<file path="config.mk">
export PLATFORM = asap7
export DESIGN_NAME = mold_frame_sequencer_flat
export DESIGN_NICKNAME = d
export VERILOG_FILES = /design/src/rtl/mold_frame_sequencer_pkg.sv /design/src/rtl/mold_frame_sequencer_if.sv /design/src/rtl/mold_frame_sequencer_ip_chksum_accum.sv /design/src/rtl/mold_frame_sequencer.sv /design/src/flat_wrapper.sv
export SDC_FILE = /design/constraint.sdc
export NUM_CORES = 1
export LEC_CHECK = 0
export BUFFER_PORTS_ARGS = -buffer_cell BUFx3_ASAP7_75t_R
export CAP_MARGIN = 20
export CORE_ASPECT_RATIO = 1.1
export CORE_MARGIN = 1
export CORE_UTILIZATION = 25
export CORNER = BC
export DETAILED_ROUTE_END_ITERATION = 16
export PLACE_DENSITY = 0.45
export SYNTH_ARGS = -nofsm -noshare
export SYNTH_HDL_FRONTEND = slang
export SYNTH_HIERARCHICAL = 1
export SYNTH_MINIMUM_KEEP_SIZE = 0
export SYNTH_SLANG_ARGS = --single-unit
</file>
<file path="constraint.sdc">
# times in ps, capacitances in fF
create_clock -name clk -period 582 [get_ports clk]
set_clock_uncertainty 5 [all_clocks]
set_input_delay 87.3 -clock clk [delete_from_list [all_inputs] [get_ports clk]]
set_output_delay 87.3 -clock clk [all_outputs]
set_load 5 [all_outputs]
</file>
<file path="src/rtl/mold_frame_sequencer_pkg.sv">
// Shared types, layer lengths and helpers for the MoldUDP/ITCH frame sequencer.
// Holds stageType, header lengths, match constants, ones-complement add, saturating inc.
package mold_frame_sequencer_pkg;

    typedef enum logic [2:0] {
        IDLE, ETH, IP, UDP, MOLD, ITCH, TAIL, DROP
    } stageType;

    localparam int ETH_HDR_LEN  = 14;
    localparam int IP_HDR_LEN   = 20;
    localparam int UDP_HDR_LEN  = 8;
    localparam int MOLD_HDR_LEN = 22;

    localparam logic [15:0] ETHTYPE_IPV4 = 16'h0800;
    localparam logic [7:0]  IP_PROTO_UDP = 8'h11;
    localparam logic [7:0]  IP_VER_IHL   = 8'h45;

    // 16-bit ones-complement add with end-around carry.
    function automatic logic [15:0] onesAdd(input logic [15:0] a,
                                            input logic [15:0] b);
        logic [16:0] s;
        s = {1'b0, a} + {1'b0, b};
        return s[15:0] + {15'd0, s[16]};
    endfunction

    function automatic logic [15:0] satInc(input logic [15:0] v);
        return (v == 16'hFFFF) ? v : v + 16'd1;
    endfunction

endpackage

</file>
<file path="src/rtl/mold_frame_sequencer_if.sv">
// Byte-stream input and parsed-output bundle of the frame sequencer.
// master: frame source / sink side; slave: the sequencer.
interface mold_frame_sequencer_if;
    import mold_frame_sequencer_pkg::*;

    logic        dataValid;
    logic [7:0]  data;
    stageType    stage;
    logic [5:0]  byteIdx;
    logic        payloadValid;
    logic [7:0]  payloadData;
    logic        msgStart;
    logic        msgEnd;
    logic        frameDone;
    logic        frameDrop;
    logic [15:0] dropCnt;

    modport master (
        output dataValid, data,
        input  stage, byteIdx, payloadValid, payloadData,
        input  msgStart, msgEnd, frameDone, frameDrop, dropCnt
    );

    modport slave (
        input  dataValid, data,
        output stage, byteIdx, payloadValid, payloadData,
        output msgStart, msgEnd, frameDone, frameDrop, dropCnt
    );
endinterface

</file>
<file path="src/rtl/mold_frame_sequencer_ip_chksum_accum.sv">
// IP header ones-complement accumulator (module ip_chksum_accum).
// Ports: clk, rst, i_clear, i_valid, i_odd (low byte of word), i_byte, o_sum (sum incl. current word).
module ip_chksum_accum
    import mold_frame_sequencer_pkg::*;
(
    input  logic        clk,
    input  logic        rst,
    input  logic        i_clear,
    input  logic        i_valid,
    input  logic        i_odd,
    input  logic [7:0]  i_byte,
    output logic [15:0] o_sum
);
    logic [7:0]  r_hi;
    logic [15:0] r_sum;
    logic [15:0] w_sum;

    // Combinational so the caller can judge the header on its last byte.
    assign w_sum = onesAdd(r_sum, {r_hi, i_byte});
    assign o_sum = w_sum;

    always_ff @(posedge clk or posedge rst) begin
        if (rst) begin
            r_hi  <= 8'd0;
            r_sum <= 16'd0;
        end else if (i_clear) begin
            r_hi  <= 8'd0;
            r_sum <= 16'd0;
        end else if (i_valid) begin
            if (!i_odd) r_hi  <= i_byte;
            else        r_sum <= w_sum;
        end
    end
endmodule

</file>
<file path="src/rtl/mold_frame_sequencer.sv">
// Parses ETH/IPv4/UDP/MoldUDP frames and streams ITCH messages; optional IP_CHKSUM_EN.
// Ports: clk, rst (async high), bus (slave: dataValid/data in; stage, payload, pulses, dropCnt out).
module mold_frame_sequencer
    import mold_frame_sequencer_pkg::*;
#(
    parameter logic [15:0] UDP_PORT = 16'd26400,
    parameter int          MSG_LEN  = 36
) (
    input logic clk,
    input logic rst,
    mold_frame_sequencer_if.slave bus
);
    localparam logic [5:0] ETH_LAST   = 6'(ETH_HDR_LEN - 1);
    localparam logic [5:0] IP_LAST    = 6'(IP_HDR_LEN - 1);
    localparam logic [5:0] UDP_LAST   = 6'(UDP_HDR_LEN - 1);
    localparam logic [5:0] MOLD_LAST  = 6'(MOLD_HDR_LEN - 1);
    localparam logic [5:0] MSG_LAST   = 6'(MSG_LEN - 1);
    localparam logic [5:0] IP_VER_IDX = 6'd0;
    localparam logic [5:0] IP_PRO_IDX = 6'd9;
    localparam logic [5:0] UDP_DP_IDX = 6'd3;
    localparam logic [5:0] MOLD_CNT_IDX = 6'd19;

    stageType    r_stage;
    logic [5:0]  r_byteIdx;
    logic        r_payloadValid;
    logic [7:0]  r_payloadData;
    logic        r_msgStart;
    logic        r_msgEnd;
    logic        r_frameDone;
    logic        r_frameDrop;
    logic [15:0] r_dropCnt;
    logic [15:0] r_msgCnt;
    logic [15:0] r_msgDone;
    logic [7:0]  r_hold;
    logic        r_armed;

    stageType    w_inStage;
    logic [5:0]  w_inIdx;
    logic        w_bad;
    logic        w_ckBad;

    // Layer/index of the byte now on the bus, from the last consumed one.
    always_comb begin
        w_inStage = r_stage;
        w_inIdx   = r_byteIdx + 6'd1;
        unique case (r_stage)
            ETH: if (r_byteIdx == ETH_LAST) begin
                w_inStage = IP;
                w_inIdx   = 6'd0;
            end
            IP: if (r_byteIdx == IP_LAST) begin
                w_inStage = UDP;
                w_inIdx   = 6'd0;
            end
            UDP: if (r_byteIdx == UDP_LAST) begin
                w_inStage = MOLD;
                w_inIdx   = 6'd0;
            end
            MOLD: if (r_byteIdx == MOLD_LAST) begin
                w_inStage = ITCH;
                w_inIdx   = 6'd0;
            end
            ITCH: if (r_byteIdx == MSG_LAST) w_inIdx = 6'd0;
            default: begin
                w_inStage = ETH;
                w_inIdx   = 6'd0;
            end
        endcase
    end

`ifdef IP_CHKSUM_EN
    logic [15:0] w_sum;

    ip_chksum_accum u_chksum (
        .clk     (clk),
        .rst     (rst),
        .i_clear (r_stage == IDLE),
        .i_valid (bus.dataValid && w_inStage == IP),
        .i_odd   (w_inIdx[0]),
        .i_byte  (bus.data),
        .o_sum   (w_sum)
    );

    assign w_ckBad = (w_inStage == IP) && (w_inIdx == IP_LAST) &&
                     (w_sum != 16'hFFFF);
`else
    assign w_ckBad = 1'b0;
`endif

    // r_hold is always the previous byte, so 16-bit fields close on their low byte.
    always_comb begin
        w_bad = 1'b0;
        case (w_inStage)
            ETH: w_bad = (w_inIdx == ETH_LAST) &&
                         ({r_hold, bus.data} != ETHTYPE_IPV4);
            IP: w_bad = ((w_inIdx == IP_VER_IDX) && (bus.data != IP_VER_IHL)) ||
                        ((w_inIdx == IP_PRO_IDX) && (bus.data != IP_PROTO_UDP)) ||
                        w_ckBad;
            UDP: w_bad = (w_inIdx == UDP_DP_IDX) &&
                         ({r_hold, bus.data} != UDP_PORT);
            default: w_bad = 1'b0;
        endcase
    end

    always_ff @(posedge clk or posedge rst) begin
        if (rst) begin
            r_stage        <= IDLE;
            r_byteIdx      <= 6'd0;
            r_payloadValid <= 1'b0;
            r_payloadData  <= 8'd0;
            r_msgStart     <= 1'b0;
            r_msgEnd       <= 1'b0;
            r_frameDone    <= 1'b0;
            r_frameDrop    <= 1'b0;
            r_dropCnt      <= 16'd0;
            r_msgCnt       <= 16'd0;
            r_msgDone      <= 16'd0;
            r_hold         <= 8'd0;
            r_armed        <= 1'b0;
        end else begin
            r_payloadValid <= 1'b0;
            r_msgStart     <= 1'b0;
            r_msgEnd       <= 1'b0;
            r_frameDone    <= 1'b0;
            r_frameDrop    <= 1'b0;
            // After reset, a frame already in flight is ignored until a gap.
            if (!bus.dataValid) r_armed <= 1'b1;

            unique case (r_stage)
                IDLE: if (bus.dataValid && r_armed) begin
                    r_stage   <= ETH;
                    r_byteIdx <= 6'd0;
                    r_msgDone <= 16'd0;
                    r_hold    <= bus.data;
                end
                TAIL: if (!bus.dataValid) begin
                    r_stage     <= IDLE;
                    r_frameDone <= 1'b1;
                end
                DROP: if (!bus.dataValid) r_stage <= IDLE;
                default: begin
                    if (!bus.dataValid) begin
                        r_stage     <= IDLE;
                        r_byteIdx   <= 6'd0;
                        r_frameDrop <= 1'b1;
                        r_dropCnt   <= satInc(r_dropCnt);
                    end else if (w_bad) begin
                        r_stage     <= DROP;
                        r_byteIdx   <= 6'd0;
                        r_frameDrop <= 1'b1;
                        r_dropCnt   <= satInc(r_dropCnt);
                    end else begin
                        r_stage   <= w_inStage;
                        r_byteIdx <= w_inIdx;
                        r_hold    <= bus.data;
                        if (w_inStage == MOLD && w_inIdx == MOLD_CNT_IDX)
                            r_msgCnt <= {r_hold, bus.data};
                        if (w_inStage == MOLD && w_inIdx == MOLD_LAST &&
                            r_msgCnt == 16'd0) begin
                            r_stage   <= TAIL;
                            r_byteIdx <= 6'd0;
                        end
                        if (w_inStage == ITCH) begin
                            r_payloadValid <= 1'b1;
                            r_payloadData  <= bus.data;
                            r_msgStart     <= (w_inIdx == 6'd0);
                            if (w_inIdx == MSG_LAST) begin
                                r_msgEnd  <= 1'b1;
                                r_msgDone <= r_msgDone + 16'd1;
                                // Leave ITCH on the last byte so a frame with
                                // no padding still ends in TAIL.
                                if (r_msgDone + 16'd1 == r_msgCnt) begin
                                    r_stage   <= TAIL;
                                    r_byteIdx <= 6'd0;
                                end
                            end
                        end
                    end
                end
            endcase
        end
    end

    assign bus.stage        = r_stage;
    assign bus.byteIdx      = r_byteIdx;
    assign bus.payloadValid = r_payloadValid;
    assign bus.payloadData  = r_payloadData;
    assign bus.msgStart     = r_msgStart;
    assign bus.msgEnd       = r_msgEnd;
    assign bus.frameDone    = r_frameDone;
    assign bus.frameDrop    = r_frameDrop;
    assign bus.dropCnt      = r_dropCnt;
endmodule

</file>
<file path="src/flat_wrapper.sv">
// flat-port wrapper written by rule: the top's interface ports become plain ports
module mold_frame_sequencer_flat import mold_frame_sequencer_pkg::*;
#(
    parameter logic [15:0] UDP_PORT = 16'd26400,
    parameter int          MSG_LEN  = 36
)
  (clk, rst, bus_dataValid, bus_data, bus_stage, bus_byteIdx, bus_payloadValid, bus_payloadData, bus_msgStart, bus_msgEnd, bus_frameDone, bus_frameDrop, bus_dropCnt);
  mold_frame_sequencer_if bus_i ();
  input logic clk;
  input logic rst;
  input wire logic [$bits(bus_i.dataValid)-1:0] bus_dataValid;
  input wire logic [$bits(bus_i.data)-1:0] bus_data;
  output wire logic [$bits(bus_i.stage)-1:0] bus_stage;
  output wire logic [$bits(bus_i.byteIdx)-1:0] bus_byteIdx;
  output wire logic [$bits(bus_i.payloadValid)-1:0] bus_payloadValid;
  output wire logic [$bits(bus_i.payloadData)-1:0] bus_payloadData;
  output wire logic [$bits(bus_i.msgStart)-1:0] bus_msgStart;
  output wire logic [$bits(bus_i.msgEnd)-1:0] bus_msgEnd;
  output wire logic [$bits(bus_i.frameDone)-1:0] bus_frameDone;
  output wire logic [$bits(bus_i.frameDrop)-1:0] bus_frameDrop;
  output wire logic [$bits(bus_i.dropCnt)-1:0] bus_dropCnt;
  assign bus_i.dataValid = bus_dataValid;
  assign bus_i.data = bus_data;
  assign bus_stage = bus_i.stage;
  assign bus_byteIdx = bus_i.byteIdx;
  assign bus_payloadValid = bus_i.payloadValid;
  assign bus_payloadData = bus_i.payloadData;
  assign bus_msgStart = bus_i.msgStart;
  assign bus_msgEnd = bus_i.msgEnd;
  assign bus_frameDone = bus_i.frameDone;
  assign bus_frameDrop = bus_i.frameDrop;
  assign bus_dropCnt = bus_i.dropCnt;
  mold_frame_sequencer #(.UDP_PORT(UDP_PORT), .MSG_LEN(MSG_LEN)) u_core (.clk(clk), .rst(rst), .bus(bus_i));
endmodule
</file>
==> flow_summary.toml, run 1 <==
[run_status]
status = "completed"

[logic_synthesis]
synth-main-ff-cell = "DFFASRHQNx1"
syn_area_um2 = 71.0
synth_area_per_cell_um2 = 0.140
ys_warn_count = 33
synth_seq_area_share_pct = 42.2
netlist_instances = 506
ys_types = 44
synth_async_sr_flop_share_pct = 100
ys_ff_latch = 79

[sta]
maxSlewViolCount = 0
setup_viol = 0
finalHoldViolCount = 0
max_freq_ghz = 2.45
rsz0062_at_grt = "no"
tightest_slew_ps = 201
period_share_pct = 70.2
max_slew_margin_pct = 37.3
setup_tns_ps = 0
fin_crit_ps = 409

[drt]
via_count = 5100
wl_per_cell_um = 2.22
drt_first_iter_violations = 115
antenna_left = 0
drt_wl_total_um = 1680
drc = 0
vias_per_cell = 6.74
drt-pass1-iter-count = 4

[worst_hold_path]
hold_class = "reg2reg"

[placed_design]
port_buffers = 48
gp_congestion = 0.562
dp_hpwl_um = 1270

[clock_tree]
cts_resized = 0
cts_setup_buffers = 0
cts_buffers = 9
clk_pin_slew_ps = 21
clock_latency_ps = 49
cts-hold-fix-buffers = 0
cts_tree = "built"
cts_root_buf = "BUFx4"
cts_buffer_depth = 2
h-tree-depth = 3
clock_sinks = 79

[floorplan]
dieWidth_um = 18.1
initial_core_util_pct = 25.2
ioPinCount = 49
rows = 65
dieArea_um2 = 356
coreArea_um2 = 281
die_h_um = 19.7

[run]
cap_viol_max_count = 0

[final_layout]
drive_gt1_share_pct = 31.7
nNetsFinal = 633
diodes = 0
syn_to_final_growth_pct = 16.7
final.fill_count = 1323
post-route-util_pct = 29.5

[power]
peakVddDrop_v = 0.00167
power_frac_clock_pct = 17.8
swShare_pct = 42.6
cellPowerDensity_mw_per_mm2 = 9670
pwr-share-seq_pct = 35.0
p_leak_uw = 0.0424
internal-power_uw = 460
switchingPower_uw = 342
power_frac_comb_pct = 47.1

[setup_path]
end_kind = "register"
critPathRequiredTime_ps = 613
path_max_fanout = 32
arrival_ps = 440
crit_type = "reg2reg"
start_kind = "register"

[global_route]
gr-usage-all-layers_pct = 5.79
grt_pass1_wl_um = 2590
grt_max_degree = 48
grt_pass1_vias = 4688
grt_overflow = 0
sequential cells by signal (all words and copies together) (netlist names):
name and count:
u_core/bus.dropCnt 16, u_core/r_msgCnt 16, u_core/r_msgDone 16, u_core/bus.payloadData 8, u_core/r_hold 8, u_core/bus.byteIdx 6, u_core/bus.stage 3, u_core/bus.frameDone 1
u_core/bus.frameDrop 1, u_core/bus.msgEnd 1, u_core/bus.msgStart 1, u_core/bus.payloadValid 1, u_core/r_armed 1
logic make-up after synthesis:
kind of cell	share of synthesized area, %
simple gates	22.8
compound gates	19.4
buf+inv	7.25
flops	42.2
xor+xnor	8.23
other cells	0.0616
power groups by stage:
| stage | Combinational [uW] | Sequential [uW] | Clock, uW |
|---|---|---|---|
| floorplan | 332 | 264 | 0 |
| detailed placement | 378 | 286 | 0 |
| CTS | 379 | 281 | 146 |
| global route | 393 | 285 | 153 |
| global placement | 376 | 286 | 0 |
| finish | 378 | 281 | 143 |
routing by layer:
layer | global-route usage (%) | wire length, um
M2 | 13.2 | 670
M3 | 11.9 | 860
M4 | 1.49 | 106
M5 | 1.62 | 42
M6 | 0 | 0
M7 | 0 | 0
per-stage QoR:
stage / cell area (um2) / worst slack [ps] / hold slack [ps] / power, uW / cells
after CTS: 82.9 / 176 / 34.0 / 806 / 757
after floorplan: 74.4 / 253 / 31.8 / 596 / 584
after global placement: 80.5 / 179 / 33.3 / 662 / 741
after detailed placement: 80.5 / 177 / 33.9 / 664 / 741
after global routing: 82.9 / 158 / 36.0 / 831 / 757
final: 82.9 / 173 / 34.2 / 801 / 757
path summary, 6_finish.rpt:
path / endpoint / slack (ps) / cells past startpoint / from
worst max-delay path: u_core/r_msgCnt[7]$_DFFE_PP0P_ / 173 / 10 / u_core/bus.stage[1]$_DFFE_PP0P_
worst min register to register: u_core/r_armed$_DFFE_PP0N_ / 34 / 1 / u_core/r_armed$_DFFE_PP0N_
worst min-delay path: u_core/r_armed$_DFFE_PP0N_ / 34 / 1 / u_core/r_armed$_DFFE_PP0N_
max in group asynchronous: u_core/r_msgDone[8]$_DFFE_PP0P_ / 427 / 3 / rst
worst max register to register: u_core/r_msgCnt[7]$_DFFE_PP0P_ / 173 / 10 / u_core/bus.stage[1]$_DFFE_PP0P_
min in group asynchronous: u_core/bus.payloadData[4]$_DFFE_PP0P_ / 46 / 2 / rst
worst max-delay path, stage by stage, from the launching register on:
cell and delay, ps:
DFFASRHQNx1 72, AND3x1 32, NOR2x1 26, INVx1 15, OR2x2 24, AND3x1 14
AO32x1 23, AO221x2 34, OR3x1 90, NAND2x1 28, OA21x2 19
cells in the mapped netlist, types with 2 or more instances:
cell type    count  area, um2
AND2x2          11      0.962
AND3x1          11      0.962
AND4x1           7      0.714
AND5x1           2      0.233
AO21x1          31       2.71
AO22x1           2      0.262
AO32x1           5      0.583
AOI21x1          2      0.233
BUFx2            9      0.656
BUFx3            8      0.700
BUFx4f           3      0.350
BUFx6f           2      0.292
DFFASRHQNx1     79       29.9
INVx1           62       2.71
INVx2            3      0.175
NAND2x1         42       3.67
NOR2x1          18       1.57
OA211x2          2      0.233
OA21x2          57       5.82
OAI21x1         23       2.68
OR2x2           12       1.05
OR3x1           21       1.84
OR3x2            4      0.408
OR4x1           24       2.45
OR4x2            2      0.233
OR5x1           13       1.52
XNOR2x1          5      0.875
XNOR2x2         22       3.53
XOR2x2           9       1.44
cell type report:
cell class | instances | area, um2 | share of cell area (%)
multi-input combinational | 336 | 35.9 | 43.3
tap | 130 | 3.79 | 4.57
inverter | 68 | 3.16 | 3.82
tie | 79 | 3.46 | 4.17
sequential | 79 | 29.9 | 36.1
clock buffer | 10 | 1.15 | 1.39
timing repair buffer | 49 | 4.29 | 5.17
clock inverter | 6 | 1.22 | 1.48
cells in the final DEF (no fill, tap or decap), types with 3 or more instances in the layout:
| cell type | instances |
|---|---|
| OR3x1 | 21 |
| OR2x2 | 12 |
| AND4x1 | 7 |
| XNOR2x1 | 5 |
| AO21x1 | 31 |
| XOR2x2 | 9 |
| DFFASRHQNx1 | 79 |
| NOR2x1 | 18 |
| AO32x1 | 5 |
| XNOR2x2 | 22 |
| INVx1 | 61 |
| OA21x2 | 57 |
| AND3x1 | 11 |
| TIEHIx1 | 79 |
| BUFx4 | 9 |
| NAND2x1 | 42 |
| OR4x1 | 24 |
| OR3x2 | 4 |
| INVx3 | 3 |
| BUFx3 | 49 |
| AND2x2 | 11 |
| INVx2 | 4 |
| OR5x1 | 13 |
| OAI21x1 | 23 |
Note: power is estimated with default switching activity, not from simulation.
==> run 2, diff against run 1 <==
--- a/config.mk
+++ b/config.mk
@@ -12,7 +12,7 @@
 export CORE_UTILIZATION = 25
 export CORNER = BC
 export DETAILED_ROUTE_END_ITERATION = 16
-export PLACE_DENSITY = 0.45
+export PLACE_DENSITY = 0.47
 export SYNTH_ARGS = -nofsm -noshare
 export SYNTH_HDL_FRONTEND = slang
 export SYNTH_HIERARCHICAL = 1
==> constraint.sdc (replaced) <==
# times in ps, capacitances in fF
create_clock -name clk -period 363 [get_ports clk]
set_clock_uncertainty 5 [all_clocks]
set_input_delay 54.45 -clock clk [delete_from_list [all_inputs] [get_ports clk]]
set_output_delay 54.45 -clock clk [all_outputs]
set_load 5 [all_outputs]
==> run 2 against run 1 <==
Routed wire length down 4.0%. First-iteration DRC count increased by 73%. Register-to-register slack got worse by 160 ps. Maximum frequency up 17%. Via count grew 0.27%. Sequential share of layout area fell by 0.45 points. Combinational power is 73% higher. Highest routed layer unchanged. Global-route usage shrank 0.18 points. Critical path type unchanged. Final cell count increased by 2.5%. Critical path depth did not move. Cell area up 1.3%. Count of clock-buffer cells in the layout stayed put.
==> flow_summary.toml, run 2 (synthesis results as in run 1) <==
[floorplan]
ioPinCount = 49
coreArea_um2 = 281
initial_core_util_pct = 25.2
die_h_um = 19.7
dieWidth_um = 18.1
rows = 65
dieArea_um2 = 356

[setup_path]
endpoint = "u_core/bus.dropCnt[4]$_DFFE_PP0P_"
reg2reg_to = "u_core/bus.dropCnt[4]$_DFFE_PP0P_"
worstRegToRegCells = 10
crit_chain = "AND3x1, OR3x1, INVx1, AND3x1, AND3x1, AO32x1, AO221x2, NAND3x2, OR5x1, XNOR2x2"
arrival_ps = 381
slowest_stage = "DFFASRHQNx1"
rrSetupSlack_ps = 13
crit_type = "reg2reg"
path_max_fanout = 16
timing.rr.start = "u_core/bus.stage[1]$_DFFE_PP0P_"
critPathRequiredTime_ps = 394
worstSetupStartpoint = "u_core/bus.stage[1]$_DFFE_PP0P_"
critPathMostFrequentCell = "AND3x1"
start_kind = "register"
slowest_delay_ps = 71
end_kind = "register"

[global_route]
grt_max_degree = 50
grt_pass1_vias = 4737
grt_pass1_wl_um = 2510
gr-usage-all-layers_pct = 5.61
grt_overflow = 0

[clock_tree]
cts_setup_buffers = 0
cts_buffer_depth = 2
cts_buffers = 9
clock_sinks = 79
cts_tree = "built"
clk_pin_slew_ps = 20
cts_resized = 0
clock_latency_ps = 49
h-tree-depth = 3
cts-hold-fix-buffers = 0
cts_root_buf = "BUFx4"

[sta]
period_share_pct = 96.3
fin_crit_ps = 350
tightest_slew_ps = 113
maxSlewViolCount = 0
max_slew_margin_pct = 64.8
finalHoldViolCount = 0
max_freq_ghz = 2.86
setup_tns_ps = 0
setup_viol = 0
rsz0062_at_grt = "no"

[run_status]
status = "completed"

[placed_design]
gp_congestion = 0.555
dp_hpwl_um = 1230
port_buffers = 48

[final_layout]
post-route-util_pct = 29.8
diodes = 0
nNetsFinal = 653
drive_gt1_share_pct = 33.7
syn_to_final_growth_pct = 18.2
final_cell_mix = "DFFASRHQNx1, TIEHIx1, BUFx3"

[worst_hold_path]
hold_class = "in2async"

[run]
cap_viol_max_count = 0

[drt]
wl_per_cell_um = 2.08
drt_wl_total_um = 1610
via_count = 5114
drt_first_iter_violations = 199
drc = 0
antenna_left = 0
drt-pass1-iter-count = 4
vias_per_cell = 6.59

[power]
p_leak_uw = 0.0449
peakVddDrop_v = 0.00322
cellPowerDensity_mw_per_mm2 = 15300
-- run 2: area by class of cell --
type,instances,area (um2)
tie,79,3.46
multi-input combinational,336,35.9
timing repair buffer,69,6.21
sequential,79,29.9
fill,1297,198
tap,130,3.79
clock buffer,10,1.09
inverter,68,3.16
clock inverter,5,0.408
-- run 2: worst max-delay path: cells and delay by family, from the launching register on --
family                    cells  cell delay [ps]
DFF                           1               71
buffers and inverters         1               12
AOI/OAI and AO/OA             2               55
and+or+nand+nor               6              165
xor gates and xnor gates      1               22
-- run 2: worst min path at each step --
stage | start | endpoint | slack [ps]
final | rst | u_core/bus.dropCnt[3]$_DFFE_PP0P_ | 15
after global routing | bus_dataValid | u_core/r_armed$_DFFE_PP0N_ | 13
after CTS | bus_dataValid | u_core/r_armed$_DFFE_PP0N_ | 13
after detailed placement | u_core/r_armed$_DFFE_PP0N_ | u_core/r_armed$_DFFE_PP0N_ | 34
after global placement | u_core/r_armed$_DFFE_PP0N_ | u_core/r_armed$_DFFE_PP0N_ | 34
after floorplan | u_core/r_armed$_DFFE_PP0N_ | u_core/r_armed$_DFFE_PP0N_ | 32
-- run 2: layer usage --
metal	track usage (%)	wire (um)	vias to the layer above	part of all wire, %
M2	12.2	631	2917	39
M7	0	0	-	0
M4	1.69	116	39	7.2
M6	0	0	0	0
M1	-	-	1924	-
M3	11.5	819	234	51
M5	1.89	46	0	2.9
-- run 2: report_power, final --
| part | leakage, uW | switching, uW | internal (uW) |
|---|---|---|---|
| clock network | 0.00113 | 122 | 79.9 |
| logic | 0.0349 | 346 | 308 |
| registers | 0.00895 | 65.2 | 361 |
-- run 2: metrics by stage --
stage          setup WS (ps)  cells  power (uW)  cell area [um2]  hold slack (ps)
4_1_cts                 18.7    776        1290             84.0             13.1
5_1_grt                 10.4    776        1330             84.0             12.8
3_5_place_dp            21.8    761        1090             82.4             34.1
3_3_place_gp            28.7    761        1090             82.4             34.1
6_report                13.4    776        1280             84.0             14.6
2_1_floorplan           33.9    584         955             74.4             31.8
==> run 3, diff against run 2 <==
--- a/config.mk
+++ b/config.mk
@@ -5,14 +5,16 @@
 export SDC_FILE = /design/constraint.sdc
 export NUM_CORES = 1
 export LEC_CHECK = 0
+export ABC_AREA = 1
 export BUFFER_PORTS_ARGS = -buffer_cell BUFx3_ASAP7_75t_R
 export CAP_MARGIN = 20
 export CORE_ASPECT_RATIO = 1.1
 export CORE_MARGIN = 1
-export CORE_UTILIZATION = 25
+export CORE_UTILIZATION = 50
 export CORNER = BC
 export DETAILED_ROUTE_END_ITERATION = 16
-export PLACE_DENSITY = 0.47
+export PLACE_DENSITY = 0.76
+export RECOVER_POWER = 50
 export SYNTH_ARGS = -nofsm -noshare
 export SYNTH_HDL_FRONTEND = slang
 export SYNTH_HIERARCHICAL = 1
==> run 3 against run 2 <==
Largest power group unchanged. Synthesized cell count up 28%. Utilization up 28 points. The flow now finishes with violations (capacitance limit). Cell area up 15%.
==> flow_summary.toml, run 3 <==
[placed_design]
placed_cell_area_um2 = 94.0
placed_cells = 868
port_buffers = 48
dp_hpwl_um = 1250
gp_congestion = 0.575

[global_route]
grt_pass1_vias = 5462
gr-usage-all-layers_pct = 8.96
grt_max_degree = 50
grt_overflow = 0
grt_pass1_wl_um = 2650

[logic_synthesis]
synth_seq_area_share_pct = 35.7
synth-main-ff-cell = "DFFASRHQNx1"
synth.most_common_cell = "NAND2x1"
synth_async_sr_flop_share_pct = 100
netlist_instances = 648
synthTopCellsByCount = "NAND2x1, INVx1, DFFASRHQNx1"
ys_warn_count = 33
synth_top_area_share_pct = 35.7
synth_area_per_cell_um2 = 0.129
synth_area_leaders = "DFFASRHQNx1, NAND2x1, NOR2x1"
ys_types = 33
yosysTopAreaCell = "DFFASRHQNx1"
syn_area_um2 = 83.9
ys_ff_latch = 79

[sta]
setup_viol = 0
fin_crit_ps = 351
max_slew_margin_pct = 3.12
period_share_pct = 96.7
finalHoldViolCount = 0
max_freq_ghz = 2.85
setup_tns_ps = 0
rsz0062_at_grt = "no"
tightest_slew_ps = 310
maxSlewViolCount = 0

[final_layout]
fin_cells = 891
final.fill_count = 884
postLayoutCellArea_um2 = 96.4
mostFrequentLayoutCell = "NAND2x1"
nNetsFinal = 797
syn_to_final_growth_pct = 14.9
drive_gt1_share_pct = 22.6
diodes = 0
final_cell_mix = "NAND2x1, INVx1, DFFASRHQNx1, TIEHIx1, NOR2x1"

[power]
swShare_pct = 49.6
p_leak_uw = 0.0515
cellPowerDensity_mw_per_mm2 = 14700
internal-power_uw = 713
power_frac_clock_pct = 14.6
power_frac_comb_pct = 57.6
switchingPower_uw = 701
peakVddDrop_v = 0.00467
pwr-share-seq_pct = 27.8

[setup_path]
critPathRequiredTime_ps = 394
end_kind = "register"
start_kind = "register"
arrival_ps = 382
path_max_fanout = 16
slowest_delay_ps = 54
crit_chain = "BUFx3, NOR2x2, NAND2x1, OAI21x1, INVx2, NOR2x2, NAND2x2, NAND2x1, INVx1, NAND2x1, OAI21x1, OAI21x1, NAND2x2, NAND2x2, BUFx3, OAI21x1, NAND2x1"
crit_type = "reg2reg"
slowest_stage = "DFFASRHQNx1"

[floorplan]
coreArea_um2 = 166
die_h_um = 15.6
dieArea_um2 = 224
ioPinCount = 49
rows = 50
dieWidth_um = 14.3
initial_core_util_pct = 50.5

[run_status]
status = "complete, but fails checks"
violations = "capacitance limit"

[drt]
drt_wl_total_um = 1610
antenna_left = 0
vias_per_cell = 6.53
wl_per_cell_um = 1.81
drt_first_iter_violations = 103
drt-pass1-iter-count = 4
drc = 0
via_count = 5816

[clock_tree]
cts_buffers = 9
clk_pin_slew_ps = 20
clock_latency_ps = 50
h-tree-depth = 3
cts_tree = "built"
cts_buffer_depth = 2
cts-hold-fix-buffers = 0
cts_root_buf = "BUFx4"
clock_sinks = 79

[run]
cap_viol_max_count = 1

[worst_hold_path]
hold_class = "in2reg"
[run 3: cell count changes after synthesis, sizes merged, moves of 18 or more]
cell | previous run | this run
XNOR2 | 27 | 5
NAND3 | 2 | 22
OR4 | 26 | 4
NAND2 | 42 | 117
XOR2 | 9 | 32
OR3 | 25 | 0
INV | 68 | 106
OA21 | 57 | 3
OAI21 | 23 | 55
NOR2 | 18 | 80
AND3 | 11 | 29
[run 3: layer usage]
layer	vias to the layer above	wire length, um	part of all wire, %	GRT usage, %
M4	35	144	8.9	2.50
M6	0	0	0	0
M5	0	25	1.6	1.60
M7	-	0	0	0
M3	328	852	53	19.4
M2	3219	590	37	19.9
M1	2234	-	-	-
[run 3: worst paths after layout]
kind | slack, ps | end | cells past startpoint | start
worst max register to register | 12 | u_core/bus.dropCnt[5]$_DFFE_PP0P_ | 17 | u_core/bus.byteIdx[2]$_DFFE_PP0P_
worst min-delay path | 15 | u_core/r_hold[7]$_DFFE_PP0P_ | 2 | bus_data[7]
min in group asynchronous | 69 | u_core/bus.dropCnt[6]$_DFFE_PP0P_ | 2 | rst
worst min register to register | 34 | u_core/r_armed$_DFFE_PP0N_ | 1 | u_core/r_armed$_DFFE_PP0N_
max in group asynchronous | 136 | u_core/bus.byteIdx[0]$_DFFE_PP0P_ | 3 | rst
worst max-delay path | 12 | u_core/bus.dropCnt[5]$_DFFE_PP0P_ | 17 | u_core/bus.byteIdx[2]$_DFFE_PP0P_
[run 3: cells by family (layout without fill, tap and decap cells)]
kind of cell | after synthesis | in the layout | share of synthesized area (%)
xor+xnor | 37 | 37 | 7.07
buf+inv | 126 | 191 | 7.87
other cells | 1 | 79 | 0.0521
simple gates | 289 | 289 | 34.5
flops | 79 | 79 | 35.7
compound gates | 116 | 116 | 14.8
[run 3: worst max-delay path, delay by kind of cell (launching register included)]
family,cells,cell delay (ps)
buffers and inverters,4,82
AND/OR/NAND/NOR,9,117
AO/OA/AOI/OAI,4,72
flip-flops,1,54
[run 3: cell type report]
class | instances | area [um2] | area share [%]
clock buffer | 9 | 0.919 | 0.953
clock inverter | 7 | 0.860 | 0.892
inverter | 106 | 4.83 | 5.01
multi-input combinational | 442 | 47.3 | 49.1
sequential | 79 | 29.9 | 31.1
tap | 100 | 2.92 | 3.03
tie | 79 | 3.46 | 3.58
timing repair buffer | 69 | 6.18 | 6.41
[run 3: power by group through the flow]
stage	registers, uW	clock network [uW]	logic, uW
after floorplan	394	0	678
after global placement	406	0	784
after detailed placement	408	0	790
after CTS	400	208	792
after global routing	396	218	847
final	393	206	814
[run 3: what timing repair did]
action / CTS / global route
resized for setup: 0 / 2
endpoints found under the setup margin: 0 / 39
setup buffers: 0 / 7
hold endpoints to repair: 0 / 0
[run 3: per-stage QoR]
| stage | hold slack, ps | setup slack, ps | total power, uW | utilization [%] |
|---|---|---|---|---|
| 6_report | 15.4 | 11.8 | 1410 | 58.0 |
| 5_1_grt | 13.2 | 0.884 | 1460 | 58.0 |
| 4_1_cts | 14.4 | 7.89 | 1400 | 57.6 |
| 3_5_place_dp | 33.6 | 11.8 | 1200 | 56.5 |
| 3_3_place_gp | 32.7 | 20.2 | 1190 | 56.5 |
| 2_1_floorplan | 31.1 | 19.0 | 1070 | - |
